File: config.mk
export PLATFORM = ihp-sg13g2
export DESIGN_NAME = speed_loop_control
export DESIGN_NICKNAME = d
export VERILOG_FILES = /design/src/rtl/speed_loop_control.sv
export SDC_FILE = /design/constraint.sdc
export NUM_CORES = 1
export LEC_CHECK = 0
export ABC_CLOCK_PERIOD_IN_PS = 2000
export BUFFER_PORTS_ARGS = -buffer_cell sg13g2_buf_4
export CORE_MARGIN = 17
export CORE_UTILIZATION = 53
export CTS_CLUSTER_SIZE = 7
export DETAILED_ROUTE_END_ITERATION = 8
export PLACE_DENSITY = 0.75
export SETUP_SLACK_MARGIN = 0.5
export SYNTH_ARGS = -nofsm -noshare
export SYNTH_HDL_FRONTEND = slang
export SYNTH_SLANG_ARGS = --single-unit
export TNS_END_PERCENT = 50
File: constraint.sdc
create_clock -name sys_clk -period 2 [get_ports sys_clk]
set_input_delay 0.4 -clock sys_clk [delete_from_list [all_inputs] [get_ports sys_clk]]
set_output_delay 0.4 -clock sys_clk [all_outputs]
set_load 0.02 [all_outputs]
File: src/rtl/speed_loop_control.sv
// rtl/speed_loop_control.sv - speed-loop PI controller producing the q-axis current set value
// Five-state sequenced datapath: capture, error, products, integrator update, saturated output.
module speed_loop_control #(
    parameter int                           DATA_WIDTH = 16,
    parameter logic [15:0]                  KP         = 16'd1024,
    parameter logic [15:0]                  KI         = 16'd256,
    parameter int                           FRAC       = 10,
    parameter logic signed [DATA_WIDTH-1:0] OUT_MAX    = 16'sd8000
) (
    input  logic                         sys_clk,
    input  logic                         reset_n,
    input  logic                         speed_loop_control_enable_in,
    input  logic                         integral_clear_in,
    input  logic signed [DATA_WIDTH-1:0] pmsm_speed_set_value_in,
    input  logic signed [DATA_WIDTH-1:0] pmsm_detect_speed_value_in,
    output logic signed [DATA_WIDTH-1:0] pmsm_current_q_set_value_out,
    output logic                         speed_loop_control_done_out,
    output logic                         speed_loop_busy_out
);
    localparam int EW = DATA_WIDTH + 1;
    localparam int PW = EW + 17;
    localparam int SW = PW + 1;
    localparam logic signed [SW-1:0] ACC_LIM = SW'(OUT_MAX) <<< FRAC;
    localparam logic signed [SW-1:0] ACC_NEG = -ACC_LIM;
    localparam logic signed [SW-1:0] OUT_HI  = SW'(OUT_MAX);
    localparam logic signed [SW-1:0] OUT_LO  = -OUT_HI;

    typedef enum logic [2:0] {S_IDLE, S_ERR, S_MUL, S_ACC, S_OUT} state_t;

    state_t state, state_next;
    logic   cap, do_err, do_mul, do_acc, do_out;

    logic signed [DATA_WIDTH-1:0] set_q, det_q;
    logic signed [EW-1:0]         err_q;
    logic signed [PW-1:0]         p_q, i_q, acc, acc_next;
    logic signed [PW-1:0]         kp_w, ki_w, err_w;
    logic signed [SW-1:0]         acc_sum, pi_sum, pi_shift;
    logic signed [DATA_WIDTH-1:0] sat_val;

    always_ff @(posedge sys_clk or negedge reset_n) begin
        if (!reset_n) state <= S_IDLE;
        else          state <= state_next;
    end

    always_comb begin
        state_next = state;
        case (state)
            S_IDLE:  if (speed_loop_control_enable_in) state_next = S_ERR;
            S_ERR:   state_next = S_MUL;
            S_MUL:   state_next = S_ACC;
            S_ACC:   state_next = S_OUT;
            S_OUT:   state_next = S_IDLE;
            default: state_next = S_IDLE;
        endcase
    end

    always_comb begin
        speed_loop_busy_out = 1'b1;
        cap    = 1'b0;
        do_err = 1'b0;
        do_mul = 1'b0;
        do_acc = 1'b0;
        do_out = 1'b0;
        case (state)
            S_IDLE: begin
                speed_loop_busy_out = 1'b0;
                cap = speed_loop_control_enable_in;
            end
            S_ERR:   do_err = 1'b1;
            S_MUL:   do_mul = 1'b1;
            S_ACC:   do_acc = 1'b1;
            S_OUT:   do_out = 1'b1;
            default: speed_loop_busy_out = 1'b0;
        endcase
    end

    // Gains are unsigned, so they enter the signed multiply with a zero MSB.
    assign kp_w  = PW'($signed({1'b0, KP}));
    assign ki_w  = PW'($signed({1'b0, KI}));
    assign err_w = PW'(err_q);

    assign acc_sum = SW'(acc) + SW'(i_q);

    always_comb begin
        if (acc_sum > ACC_LIM)      acc_next = ACC_LIM[PW-1:0];
        else if (acc_sum < ACC_NEG) acc_next = ACC_NEG[PW-1:0];
        else                        acc_next = acc_sum[PW-1:0];
    end

    assign pi_sum   = SW'(p_q) + SW'(acc);
    assign pi_shift = pi_sum >>> FRAC;

    always_comb begin
        if (pi_shift > OUT_HI)      sat_val = OUT_MAX;
        else if (pi_shift < OUT_LO) sat_val = -OUT_MAX;
        else                        sat_val = pi_shift[DATA_WIDTH-1:0];
    end

    always_ff @(posedge sys_clk or negedge reset_n) begin
        if (!reset_n) begin
            set_q                        <= '0;
            det_q                        <= '0;
            err_q                        <= '0;
            p_q                          <= '0;
            i_q                          <= '0;
            acc                          <= '0;
            pmsm_current_q_set_value_out <= '0;
            speed_loop_control_done_out  <= 1'b0;
        end else begin
            if (cap) begin
                set_q <= pmsm_speed_set_value_in;
                det_q <= pmsm_detect_speed_value_in;
            end
            if (do_err)
                err_q <= $signed({set_q[DATA_WIDTH-1], set_q}) - $signed({det_q[DATA_WIDTH-1], det_q});
            if (do_mul) begin
                p_q <= kp_w * err_w;
                i_q <= ki_w * err_w;
            end
            // Clear has priority so the output computed next uses a zero integrator.
            if (integral_clear_in) acc <= '0;
            else if (do_acc)       acc <= acc_next;
            if (do_out) pmsm_current_q_set_value_out <= sat_val;
            speed_loop_control_done_out <= do_out;
        end
    end
endmodule

# --- Yosys cells after proc, flatten, opt, wreduce, memory -nomap -nowiden ---
# Index checks and enable logic that the tools add are counted.
word_totals:
  ff_bits: 137
  in_bits: 36
  elab_cells: 38
op_classes:
  reduce_logical: 3
  muxes: 14
  magnitude_cmp: 4
  addsub: 3
  eq_ne: 5
op_table:
  columns: ["operator", "n"]
  rows:
  - ["$mux 34", 4]
  - ["$add 27x34->35", 1]
  - ["$add 34x25->35", 1]
  - ["$gt 35x24->1 const B", 1]
  - ["$lt 35x24->1 const B", 1]
  - ["$mux 16", 2]
  - ["$gt 25x14->1 const B", 1]
  - ["$lt 25x14->1 const B", 1]
  - ["$sub 16x16->17", 1]
  - ["$pmux 3 s4", 1]
  - ["$eq 3x2->1 const B", 2]
  - ["$mux 1", 6]
  - ["$reduce_or 4->1", 1]
  - ["$eq 3x1->1 const B", 1]
  - ["$eq 3x3->1 const B", 1]
  - ["$logic_not 3->1", 1]
  - ["$mux 3", 1]
  - ["$ne 2x2->1 const B", 1]
  - ["$reduce_bool 2->1", 1]

# --- Longest topological paths before layout ---
# Gate-level depths: netlist (run 1).
logic_depth:
  ltp_word: 6
  mapped_depth: 16
  mapped_depth_nobuf: 11

# --- Worst setup path before layout (run 1) ---
# No wires, ideal clock.
synth_timing:
  path_kind: "register to register"
  start: "reg p_q[14]"
  end: "reg pmsm_current_q_set_value_out[0]"
  synth_period_minus_slack_ns: 2.041
  stages_incl_launch_ff: 16
  setup_slack_ns: -0.041
  setup_time_ns: 0.127
  t_arrival_ns: 1.914
  cell_sequence: "dfrbpq_1 buf_16 xnor2_1 or4_1 nor4_1 a221oi_1 a221oi_1 buf_2 nand3b_1 a21o_1 nand2_1 or4_1 buf_4 a21o_1 buf_4 o21ai_1"
synth_via:
  elab_chain_len: 4
  elab_cells_between_ends: 5
synth_lines:
  columns: ["element", "line", "text"]
  rows:
  - ["start, declared", "35", "logic signed [PW-1:0] p_q, i_q, acc, acc_next;"]
  - ["start signal, assigned", "117", "p_q <= kp_w * err_w;"]
  - ["$add 27x34->35 *", "90", "assign pi_sum = SW'(p_q) + SW'(acc);"]
  - ["$lt 25x14->1", "95", "else if (pi_shift < OUT_LO) sat_val = -OUT_MAX;"]
  - ["$mux 16", "95", null]
  - ["$mux 16 *", "94", "if (pi_shift > OUT_HI) sat_val = OUT_MAX;"]
  - ["end signal, assigned", "123", "if (do_out) pmsm_current_q_set_value_out <= sat_val;"]
  - ["end, declared", "16", "output logic signed [DATA_WIDTH-1:0] pmsm_current_q_set_value_out,"]
# Every way passes the cells marked *; elsewhere a longest branch is shown, timed or not.
# A chain may end at the register's enable or synchronous reset.

# --- Worst setup path after layout (run 1) ---
layout_timing:
  start: "reg acc[12]"
  end: "reg acc[12]"
layout_via:
  elab_chain_len: 6
  elab_cells_between_ends: 7
layout_lines:
  columns: ["element", "line", "text"]
  rows:
  - ["start, declared", "35", null]
  - ["start signal, assigned", "122", "else if (do_acc) acc <= acc_next;"]
  - ["$add 34x25->35 *", "82", "assign acc_sum = SW'(acc) + SW'(i_q);"]
  - ["$lt 35x24->1", "86", "else if (acc_sum < ACC_NEG) acc_next = ACC_NEG[PW-1:0];"]
  - ["$mux 34", "86", null]
  - ["$mux 34 *", "85", "if (acc_sum > ACC_LIM) acc_next = ACC_LIM[PW-1:0];"]
  - ["$mux 34 *", "122", null]
  - ["$mux 34 *", "121", "if (integral_clear_in) acc <= '0;"]
# Every way passes the cells marked *; elsewhere a longest branch is shown, timed or not. The select of a mux whose other input is x is not followed.

==> results of run 1 <==
power breakdown:
| part | internal, uW | switching [uW] | total [uW] |
|---|---|---|---|
| logic | 3080 | 3300 | 6380 |
| clock network | 1230 | 645 | 1880 |
| registers | 3940 | 551 | 4490 |
critical path, stage by stage (launching register included):
cell,delay [ps]
dfrbpq_2,220
buf_8,100
buf_4,110
nor3_2,40
o21ai_1,100
a22oi_1,100
a22oi_1,90
buf_2,130
mux2_1,180
nand4_1,70
nand4_1,210
nor4_2,190
or4_1,190
buf_8,120
a22oi_1,60
a21o_1,130
path summary, 6_finish.rpt:
kind / startpoint / end / slack (ps) / cells after the start
max: acc[12]$_DFFE_PN0P_ / acc[12]$_DFFE_PN0P_ / -160 / 15
min: integral_clear_in / acc[9]$_DFFE_PN0P_ / 250 / 2
max reg2reg: acc[12]$_DFFE_PN0P_ / acc[12]$_DFFE_PN0P_ / -160 / 15
min reg2reg: err_q[7]$_DFFE_PN0P_ / err_q[7]$_DFFE_PN0P_ / 280 / 2
max in group asynchronous: reset_n / acc[16]$_DFFE_PN0P_ / 1120 / 3
min in group asynchronous: reset_n / err_q[0]$_DFFE_PN0P_ / 310 / 1
per-layer routing:
layer	vias to the layer above	GRT usage, %	part of all wire (%)
Metal1	4037	-	-
Metal3	275	14.4	42
Metal2	3438	25.2	54
Metal5	-	0	0.042
Metal4	4	0.0579	4.5
layout make-up:
class / instances / share of cell area (%)
clock buffers: 20 / 4.40
clock inverters: 12 / 0.373
inverters: 37 / 1.17
multi-input cells: 725 / 46.3
flip-flops and latches: 100 / 28.2
repair buffers: 379 / 19.5
what timing repair did:
item | in CTS | in global routing
gates resized for setup | 64 | 33
endpoints found under the setup margin | 41 | 49
setup buffers | 40 | 22
pin swaps | 85 | 85
per-stage QoR:
stage / setup WS (ps) / hold slack [ps] / utilization (%) / total power (uW)
floorplan: 35.4 / 262 / - / 8550
global placement: -141 / 270 / 61.8 / 9920
detailed placement: -146 / 276 / 61.8 / 10100
CTS: -35.5 / 232 / 67.4 / 12500
global route: -274 / 225 / 68.6 / 13500
finish: -158 / 252 / 68.6 / 12800
sequential cells by signal, indices dropped and copies added (netlist names):
| name | cells |
|---|---|
| speed_loop_control_done_out | 1 |
| det_q | 16 |
| err_q | 17 |
| pmsm_current_q_set_value_out | 14 |
| state | 3 |
| acc | 16 |
| set_q | 16 |
| p_q | 17 |
logic make-up (layout without fill, tap and decap cells):
family / Yosys count / in the layout / synth area share [%]
simple gates: 376 / 376 / 24.8
compound gates: 216 / 216 / 16.3
buf+inv: 129 / 448 / 8.14
flops: 100 / 100 / 35.5
xor+xnor: 80 / 80 / 8.40
mux: 53 / 53 / 6.96
layout by cell type (no fill, tap or decap), types with 25 or more instances in the layout:
cell type / count
a21o_1: 26
a21oi_1: 41
a221oi_1: 26
buf_1: 277
buf_2: 37
buf_4: 56
dfrbpq_1: 79
inv_1: 47
mux2_1: 53
nand2_1: 75
nand3_1: 41
nor2_1: 58
nor3_1: 25
o21ai_1: 80
xnor2_1: 61
==> results.yml, run 1 <==
outcome:
  outcome: "finished with violations"
  violations: "max-fanout violations, negative setup slack"
timing:
  relSlewSlack_pct: 82.7
  layout_setup_ws_ps: -158
  drv_fanout: 1
  slew_viol_final: 0
  clock.fmax_ghz: 0.463
  finalCritPeriodShare_pct: 108
  setup_tns_ps: -2990
  setup_viol: 28
  rsz0062_at_grt: "true"
  fin_skew_ps: 3.98
  hold_violations: 0
  fin_crit_ps: 2160
  tightestPinTransition_ps: 433
route:
  drt_wl_total_um: 28300
  dr_wl_metal4_um: 1270
  wl_per_cell_um: 22.2
  via_per_inst: 6.09
  antenna_left: 0
  drt-metal2-wl_um: 15200
  dr_wl_metal3_um: 11800
  vias: 7754
  dr.pass1.iters: 5
  drcViolationCount: 0
  drtIter0Drc: 563
logic_synthesis:
  syn_inst: 954
  synth_warnings: 1
  synth_cell_types: 33
  ys_seq_area_share_pct: 35.5
  synth_top_area_cell: "dfrbpq_1"
  synth_area_sq_um: 13800
  yosys-top-cells-area: "dfrbpq_1 (35%), mux2_1 (7.0%), xnor2_1 (6.4%)"
  yosysMostFrequentCell: "dfrbpq_1"
  synth.top_cells.by_count: "dfrbpq_1 (100), o21ai_1 (80), nand2_1 (78), nor2_1 (70), xnor2_1 (61)"
  synth_ff_type: "dfrbpq_1"
  synth_fp_nets: 990
  synth_top_area_share_pct: 35.5
  synth-seq-cells: 100
  syn_area_per_cell_sq_um: 14.5
clock_tree:
  clkLatencyLatePin_ps: 300
  cts_tree: "done"
  cts.path.max_buffers: 2
  numCtsBuffers: 17
  cts.clk_slew.worst_paths_ps: 30
  h-tree-depth: 4
  clockRootBuffer: "buf_8"
  ctsHoldBuffers: 0
  cts_sinks: 100
floorplan:
  std_cell_rows: 42
  die_h_um: 195
  die_area_sq_um: 38200
  core_sq_um: 25500
  nWellTaps: 0
  start_util_pct: 54.1
  die_x_um: 195
  io_pins: 54
hold_path:
  hold_path_class: "in2reg"
setup_path:
  cp_data_required_time_ps: 2180
  arrival_ps: 2340
  worstSetupPathType: "reg2reg"
  worstSetupEndpointType: "register"
  crit_path_start_kind: "register"
  worstPathMaxFanout: 8
global_routing:
  grt_use_total_pct: 9.59
  grt_pass1_wl_um: 44600
  antenna_found_initial: 0
  grt_pass1_vias: 7362
  grt_max_degree: 17
  grt_overflow: 0
finish:
  multiInputGateArea_sq_um: 8110
  syn_to_final_growth_pct: 26.7
  drive_above_1_share_pct: 16.4
  final_cells: 1273
  n_fill_cell: 1220
  stdcell_area_sq_um: 17500
  nets: 1296
  n_antenna_cell: 0
  regArea_sq_um: 4940
placed_design:
  dpl_cell_area_sq_um: 15800
  gp_congestion: 0.507
  portBuffers: 53
  dp.cells: 1179
  dpl.hpwl_um: 20800
run:
  cap_violations: 0
pwr:
  irDropWorstVdd_v: 0.0174
  p_leak_uw: 0.628
  p_per_area_nw_per_um2: 728
Note: power is estimated with default switching activity, not from simulation.
==> inputs of run 2 (changes only) <==
CORE_ASPECT_RATIO = 0.6   (was not set)
==> run 2 against run 1 <==
Compared with the run above: the flow still finishes with violations (max-fanout violations, negative setup slack); sequential power hardly changed; routed wire length grew 5.9%; critical endpoint is now acc[14]$_DFFE_PN0P_; flip-flop and latch count unchanged; combinational power increased by 2%; non-clock buffer count shrank 5; highest routed layer is now Metal4; via count increased by 1.8%; sequential share of layout area up 0.11 points; worst hold slack gained 20 ps.
==> results.yml, run 2 (synthesized netlist as in run 1, its figures left out) <==
clock_tree:
  cts.path.max_buffers: 2
  numCtsBuffers: 17
  clkLatencyLatePin_ps: 300
  cts.clk_slew.worst_paths_ps: 30
  cts_tree: "done"
  h-tree-depth: 4
  clockRootBuffer: "buf_8"
  cts_sinks: 100
timing:
  clock.fmax_ghz: 0.439
  hold_violations: 0
  fin_skew_ps: 7.80
  layout_setup_ws_ps: -280
  drv_fanout: 1
  relSlewSlack_pct: 82.2
  hold_ws_ps: 272
  setup_viol: 28
  tightestPinTransition_ps: 446
  finalCritPeriodShare_pct: 114
  slew_viol_final: 0
  fin_crit_ps: 2280
  rsz0062_at_grt: "true"
route:
  drt-metal2-wl_um: 14700
  drtIter0Drc: 439
  via_per_inst: 6.24
  dr.pass1.iters: 5
  antenna_left: 0
  top_layer: "Metal4"
  dr_wl_metal4_um: 1330
  dr_wl_metal3_um: 13900
  vias: 7894
  drt_wl_total_um: 29900
  wl_per_cell_um: 23.7
  drcViolationCount: 0
pwr:
  fin_total_pwr_uw: 12900
  switchingPower_uw: 4570
  p_per_area_nw_per_um2: 739
  p_int_uw: 8310
  p_leak_uw: 0.617
  irDropWorstVdd_v: 0.0147
  switching_share_pct: 35.5
  combPwrFrac_pct: 50.5
  seqPwrFrac_pct: 35.0
  clockPowerShare_pct: 14.5
setup_path:
  cp_data_required_time_ps: 2130
  crit_path_start_kind: "register"
  slowest_delay_ps: 230
  cp_slowest_cell: "dfrbpq_2"
  worstSetupEndpointType: "register"
  regToRegSetupSlack_ps: -280
  crit_path_cell_trace: "buf_8 > nand3_1 > o21ai_1 > buf_1 > buf_2 > nor3_2 > nor4_2 > buf_8 > nor4_2 > nor4_2 > xnor2_1 > nor4_2 > or4_1 > buf_8 > and2_2 > a221oi_1"
  r2r_end: "acc[14]$_DFFE_PN0P_"
  path_delay_family: "simple AND/OR/NAND/NOR gates"
  arrival_ps: 2410
  cp_num_buf_inv: 5
  worstSetupPathType: "reg2reg"
  ff2ff_path_depth: 16
  reg2reg_from: "p_q[14]$_DFFE_PN0P_"
  cp_common_cell: "nor4_2"
  worstPathMaxFanout: 7
hold_path:
  min_from: "integral_clear_in"
  hold_path_class: "in2reg"
  whs_endpoint: "acc[13]$_DFFE_PN0P_"
  holdPathStages: 2
placed_design:
  dpl_cell_area_sq_um: 15900
  dpl.hpwl_um: 22200
  portBuffers: 53
  gp_congestion: 0.478
  dp.cells: 1195
finish:
  n_fill_cell: 1165
  final_common_cell: "buf_1"
  nets: 1291
  drive_above_1_share_pct: 15.2
  final_util_pct: 69.3
  top_regs: "err_q: 17 flops, p_q: 17 flops"
  stdcell_area_sq_um: 17400
  final_cells: 1265
  n_antenna_cell: 0
  mostFrequentLayoutCells: "buf_1 (271), dfrbpq_1 (81), o21ai_1 (80)"
  syn_to_final_growth_pct: 26.1
floorplan:
  core_sq_um: 25100
  io_pins: 54
  die_h_um: 159
  start_util_pct: 55.0
  std_cell_rows: 32
  die_area_sq_um: 38600
  die_x_um: 242
  nWellTaps: 0
run:
  cap_violations: 0
outcome:
  violations: "max-fanout violations, negative setup slack"
  outcome: "finished with violations"
global_routing:
  grt_use_total_pct: 10.2
  grt_pass1_wl_um: 47800
  grt_overflow: 0
  grt_pass1_vias: 7888
  grt_max_degree: 17
  antenna_found_initial: 0
## run 2: changes by cell type in the layout (fill, tap and decap cells not counted), moves of 4 or more
cell | before | now
nor2_1 | 58 | 62
nor2_2 | 12 | 8
buf_1 | 277 | 271
buf_8 | 13 | 17
buf_2 | 37 | 32
## run 2: worst max-delay path by stage
stage / slack (ps) / cells past startpoint / to / start
after floorplan: 40 / 16 / pmsm_current_q_set_value_out[0]$_DFFE_PN0P_ / p_q[16]$_DFFE_PN0P_
after global placement: -200 / 14 / acc[12]$_DFFE_PN0P_ / acc[12]$_DFFE_PN0P_
after detailed placement: -250 / 15 / acc[10]$_DFFE_PN0P_ / acc[12]$_DFFE_PN0P_
after CTS: -140 / 14 / acc[14]$_DFFE_PN0P_ / acc[13]$_DFFE_PN0P_
after global routing: -410 / 16 / acc[14]$_DFFE_PN0P_ / p_q[14]$_DFFE_PN0P_
final: -280 / 16 / acc[14]$_DFFE_PN0P_ / p_q[14]$_DFFE_PN0P_
## run 2: routing by layer
layer | GRT usage [%] | vias to the layer above
Metal5 | 0 | -
Metal3 | 17.3 | 248
Metal2 | 24.0 | 3634
Metal4 | 0.0448 | 0
Metal1 | - | 4012
## run 2: cell type report
class | count | area [sq um] | share of cell area (%)
Multi-Input combinational cell | 725 | 8040 | 46.1
Sequential cell | 100 | 4930 | 28.3
Timing Repair Buffer | 374 | 3430 | 19.7
Clock buffer | 17 | 749 | 4.30
Inverter | 37 | 203 | 1.17
Clock inverter | 12 | 65.3 | 0.375
## run 2: metrics by stage
| step | setup TNS, ps | setup slack [ps] |
|---|---|---|
| final | -5210 | -280 |
| after global routing | -9910 | -410 |
| after CTS | -3220 | -142 |
| after detailed placement | -5210 | -247 |
| after global placement | -3480 | -196 |
| after floorplan | 0 | 35.4 |
## run 2: timing repair
action,in CTS,in global routing
pin swaps,62,82
gates cloned,0,0
resized for setup,45,31
hold buffers,0,0
setup buffers,24,17
endpoints found under the setup margin,41,41
## run 2: power by group through the flow
stage / Sequential (uW) / Clock [uW] / Combinational [uW]
2_1_floorplan: 4240 / 0 / 4310
5_1_grt: 4590 / 1970 / 7150
3_5_place_dp: 4490 / 0 / 5800
3_3_place_gp: 4470 / 0 / 5650
4_1_cts: 4490 / 1890 / 6140
6_report: 4510 / 1870 / 6500
==> inputs of run 3 (changes only) <==
ABC_AREA = 1   (was not set)
CTS_CLUSTER_SIZE = not set   (was 7)
PLACE_DENSITY = 0.77   (was 0.75)
==> run 3 against run 2 <==
Compared with the run above: the run still ends with max-fanout violations, negative setup slack unresolved; die area down 15%; cell count is 14% lower; critical path depth grew 9; synthesized cell count down 9.7%; worst hold slack gained 5.4 ps; via count shrank 26%; non-clock buffer count down 161; worst setup slack got worse by 160 ps; clock skew grew 2.3 ps; fmax decreased by 6.6%; register-to-register slack worse by 160 ps; highest routed layer unchanged.
==> results.yml, run 3 <==
timing:
  rsz0062_at_grt: "true"
  setup_viol: 30
  relSlewSlack_pct: 85.8
  clock.fmax_ghz: 0.410
  hold_ws_ps: 278
  drv_fanout: 1
  fin_crit_ps: 2440
  fin_skew_ps: 10.1
  tightestPinTransition_ps: 356
  slew_viol_final: 0
  layout_setup_ws_ps: -441
  hold_violations: 0
  finalCritPeriodShare_pct: 122
floorplan:
  die_h_um: 147
  die_area_sq_um: 32700
  start_util_pct: 54.8
  die_x_um: 222
  core_sq_um: 20600
  nWellTaps: 0
  io_pins: 54
  std_cell_rows: 29
setup_path:
  cp_data_required_time_ps: 2180
  worstSetupPathType: "reg2reg"
  crit_path_start_kind: "register"
  arrival_ps: 2620
  worstPathMaxFanout: 8
  worstSetupEndpointType: "register"
clock_tree:
  cts_tree: "done"
  ctsHoldBuffers: 0
  cts.path.max_buffers: 2
  clockRootBuffer: "buf_8"
  clkLatencyLatePin_ps: 300
  numCtsBuffers: 17
  cts.clk_slew.worst_paths_ps: 30
  h-tree-depth: 4
  cts_sinks: 100
run:
  cap_violations: 0
logic_synthesis:
  synth-simple-area-share_pct: 33.5
  synth_ff_type: "dfrbpq_1"
  synth_comb_area_leader: "simple AND/OR/NAND/NOR gates"
  synth_top_area_share_pct: 43.4
  synth_top_area_cell: "dfrbpq_1"
  synth_warnings: 1
  synth_area_sq_um: 11300
  synth.top_cells.by_count: "nand2_1 (231), nor2_1 (117), inv_1 (108), dfrbpq_1 (100), a21oi_1 (71)"
  ys_seq_area_share_pct: 43.4
  syn_area_per_cell_sq_um: 13.1
  syn_inst: 861
  yosys-top-cells-area: "dfrbpq_1 (43%), nand2_1 (15%), nor2_1 (7.5%)"
  synthMuxAreaShare_pct: 2.25
  synth_fp_nets: 897
  yosysMostFrequentCell: "nand2_1"
  synth-seq-cells: 100
  synth_cell_types: 26
  synth_compound_area_share_pct: 7.67
  synth_xor_area_share_pct: 6.05
route:
  antenna_left: 0
  dr_wl_metal4_um: 610
  drt_wl_total_um: 21600
  drcViolationCount: 0
  dr_wl_metal3_um: 9880
  wl_per_cell_um: 20.0
  vias: 5879
  dr.pass1.iters: 5
  via_per_inst: 5.43
  drtIter0Drc: 285
  drt-metal2-wl_um: 11100
finish:
  syn_to_final_growth_pct: 26.7
  top_regs: "err_q: 17 flops, p_q: 17 flops"
  final_common_cell: "nand2_1"
  mostFrequentLayoutCells: "nand2_1 (179), buf_1 (146), inv_1 (119)"
  stdcell_area_sq_um: 14300
  final_cells: 1083
  n_antenna_cell: 0
  drive_above_1_share_pct: 19.2
  nets: 1106
outcome:
  outcome: "finished with violations"
  violations: "max-fanout violations, negative setup slack"
placed_design:
  portBuffers: 53
  dpl.hpwl_um: 16000
  gp_congestion: 0.509
  dp.cells: 1007
  dpl_cell_area_sq_um: 12800
hold_path:
  hold_path_class: "in2reg"
global_routing:
  antenna_found_initial: 0
  grt_pass1_vias: 5934
  grt_pass1_wl_um: 34900
  grt_overflow: 0
  grt_max_degree: 17
  grt_use_total_pct: 8.92
run 3: changes by cell type after synthesis, sizes merged, moves of 16 or more:
cell and change:
nor2 +50, nand2 +190, nor2b -16, nor3 -29, xnor2 -33, buf -69, inv +72, or2 -21
mux2 -39, a22oi -22, a221oi -26, o21ai -60, a21o -27
run 3: per-stage QoR:
stage	setup TNS (ps)	worst slack, ps	util [%]
floorplan	0	11.9	-
global placement	-3220	-146	62.3
detailed placement	-5820	-260	62.3
CTS	-7580	-294	67.8
global route	-16160	-602	69.5
finish	-10330	-441	69.5
run 3: what timing repair did:
item	CTS	global route
cloned	0	0
endpoints found under the setup margin	39	40
setup buffers	26	18
gates resized for setup	26	46
pin swaps	17	42
run 3: cell type report:
cell class	count	area, sq um
clock inverters	12	65.3
inverters	109	601
repair buffers	213	2110
fillers	997	6280
flip-flops and latches	100	4910
clock buffers	20	771
multi-input cells	629	5840
run 3: worst paths after layout:
check                                                                  start                                            to  slack [ps]  depth (start not counted)
worst max-delay path                                      acc[9]$_DFFE_PN0P_                            acc[8]$_DFFE_PN0P_        -440                         25
worst min-delay path                          pmsm_detect_speed_value_in[14]                         det_q[14]$_DFFE_PN0P_         280                          3
worst max register to register                            acc[9]$_DFFE_PN0P_                            acc[8]$_DFFE_PN0P_        -440                         25
worst min register to register  pmsm_current_q_set_value_out[11]$_DFFE_PN0P_  pmsm_current_q_set_value_out[11]$_DFFE_PN0P_         300                          2
max in group asynchronous                                            reset_n                          det_q[1]$_DFFE_PN0P_        1100                          3
min in group asynchronous                                            reset_n                           p_q[21]$_DFFE_PN0P_         340                          1
run 3: per-layer routing:
layer / track usage [%] / share of wire, % / vias to the layer above
Metal1: - / - / 3181
Metal2: 20.8 / 51 / 2584
Metal3: 15.3 / 46 / 114
Metal4: 0.0939 / 2.8 / 0
Metal5: 0 / 0 / -
run 3: logic make-up after synthesis:
group	Yosys count
and+or+nand+nor	474
buffers and inverters	132
DFF	100
AOI/OAI and AO/OA	94
xor gates and xnor gates	47
muxes	14
run 3: critical path: stages (launching register included):
cell      delay (ps)
dfrbpq_2         200
nor2_2            50
o21ai_1          180
buf_1            120
buf_1             70
buf_1             60
buf_1             70
buf_1             70
xnor2_1          110
nand3_1          130
nor3_2           120
nand3_1          120
nor2_2            80
nor2_2            40
nor2_2            60
nor2_1            40
nand2_1           50
nor2_1            50
nand2_1           50
nor2_1            50
nor2_1            60
nand3_1          120
nand2_2          110
buf_8            110
nand4_1          120
nand2_1           60
Power of run 3 is not shown: default switching activity piles up to over one toggle a cycle in this logic, so the estimate is an artifact.
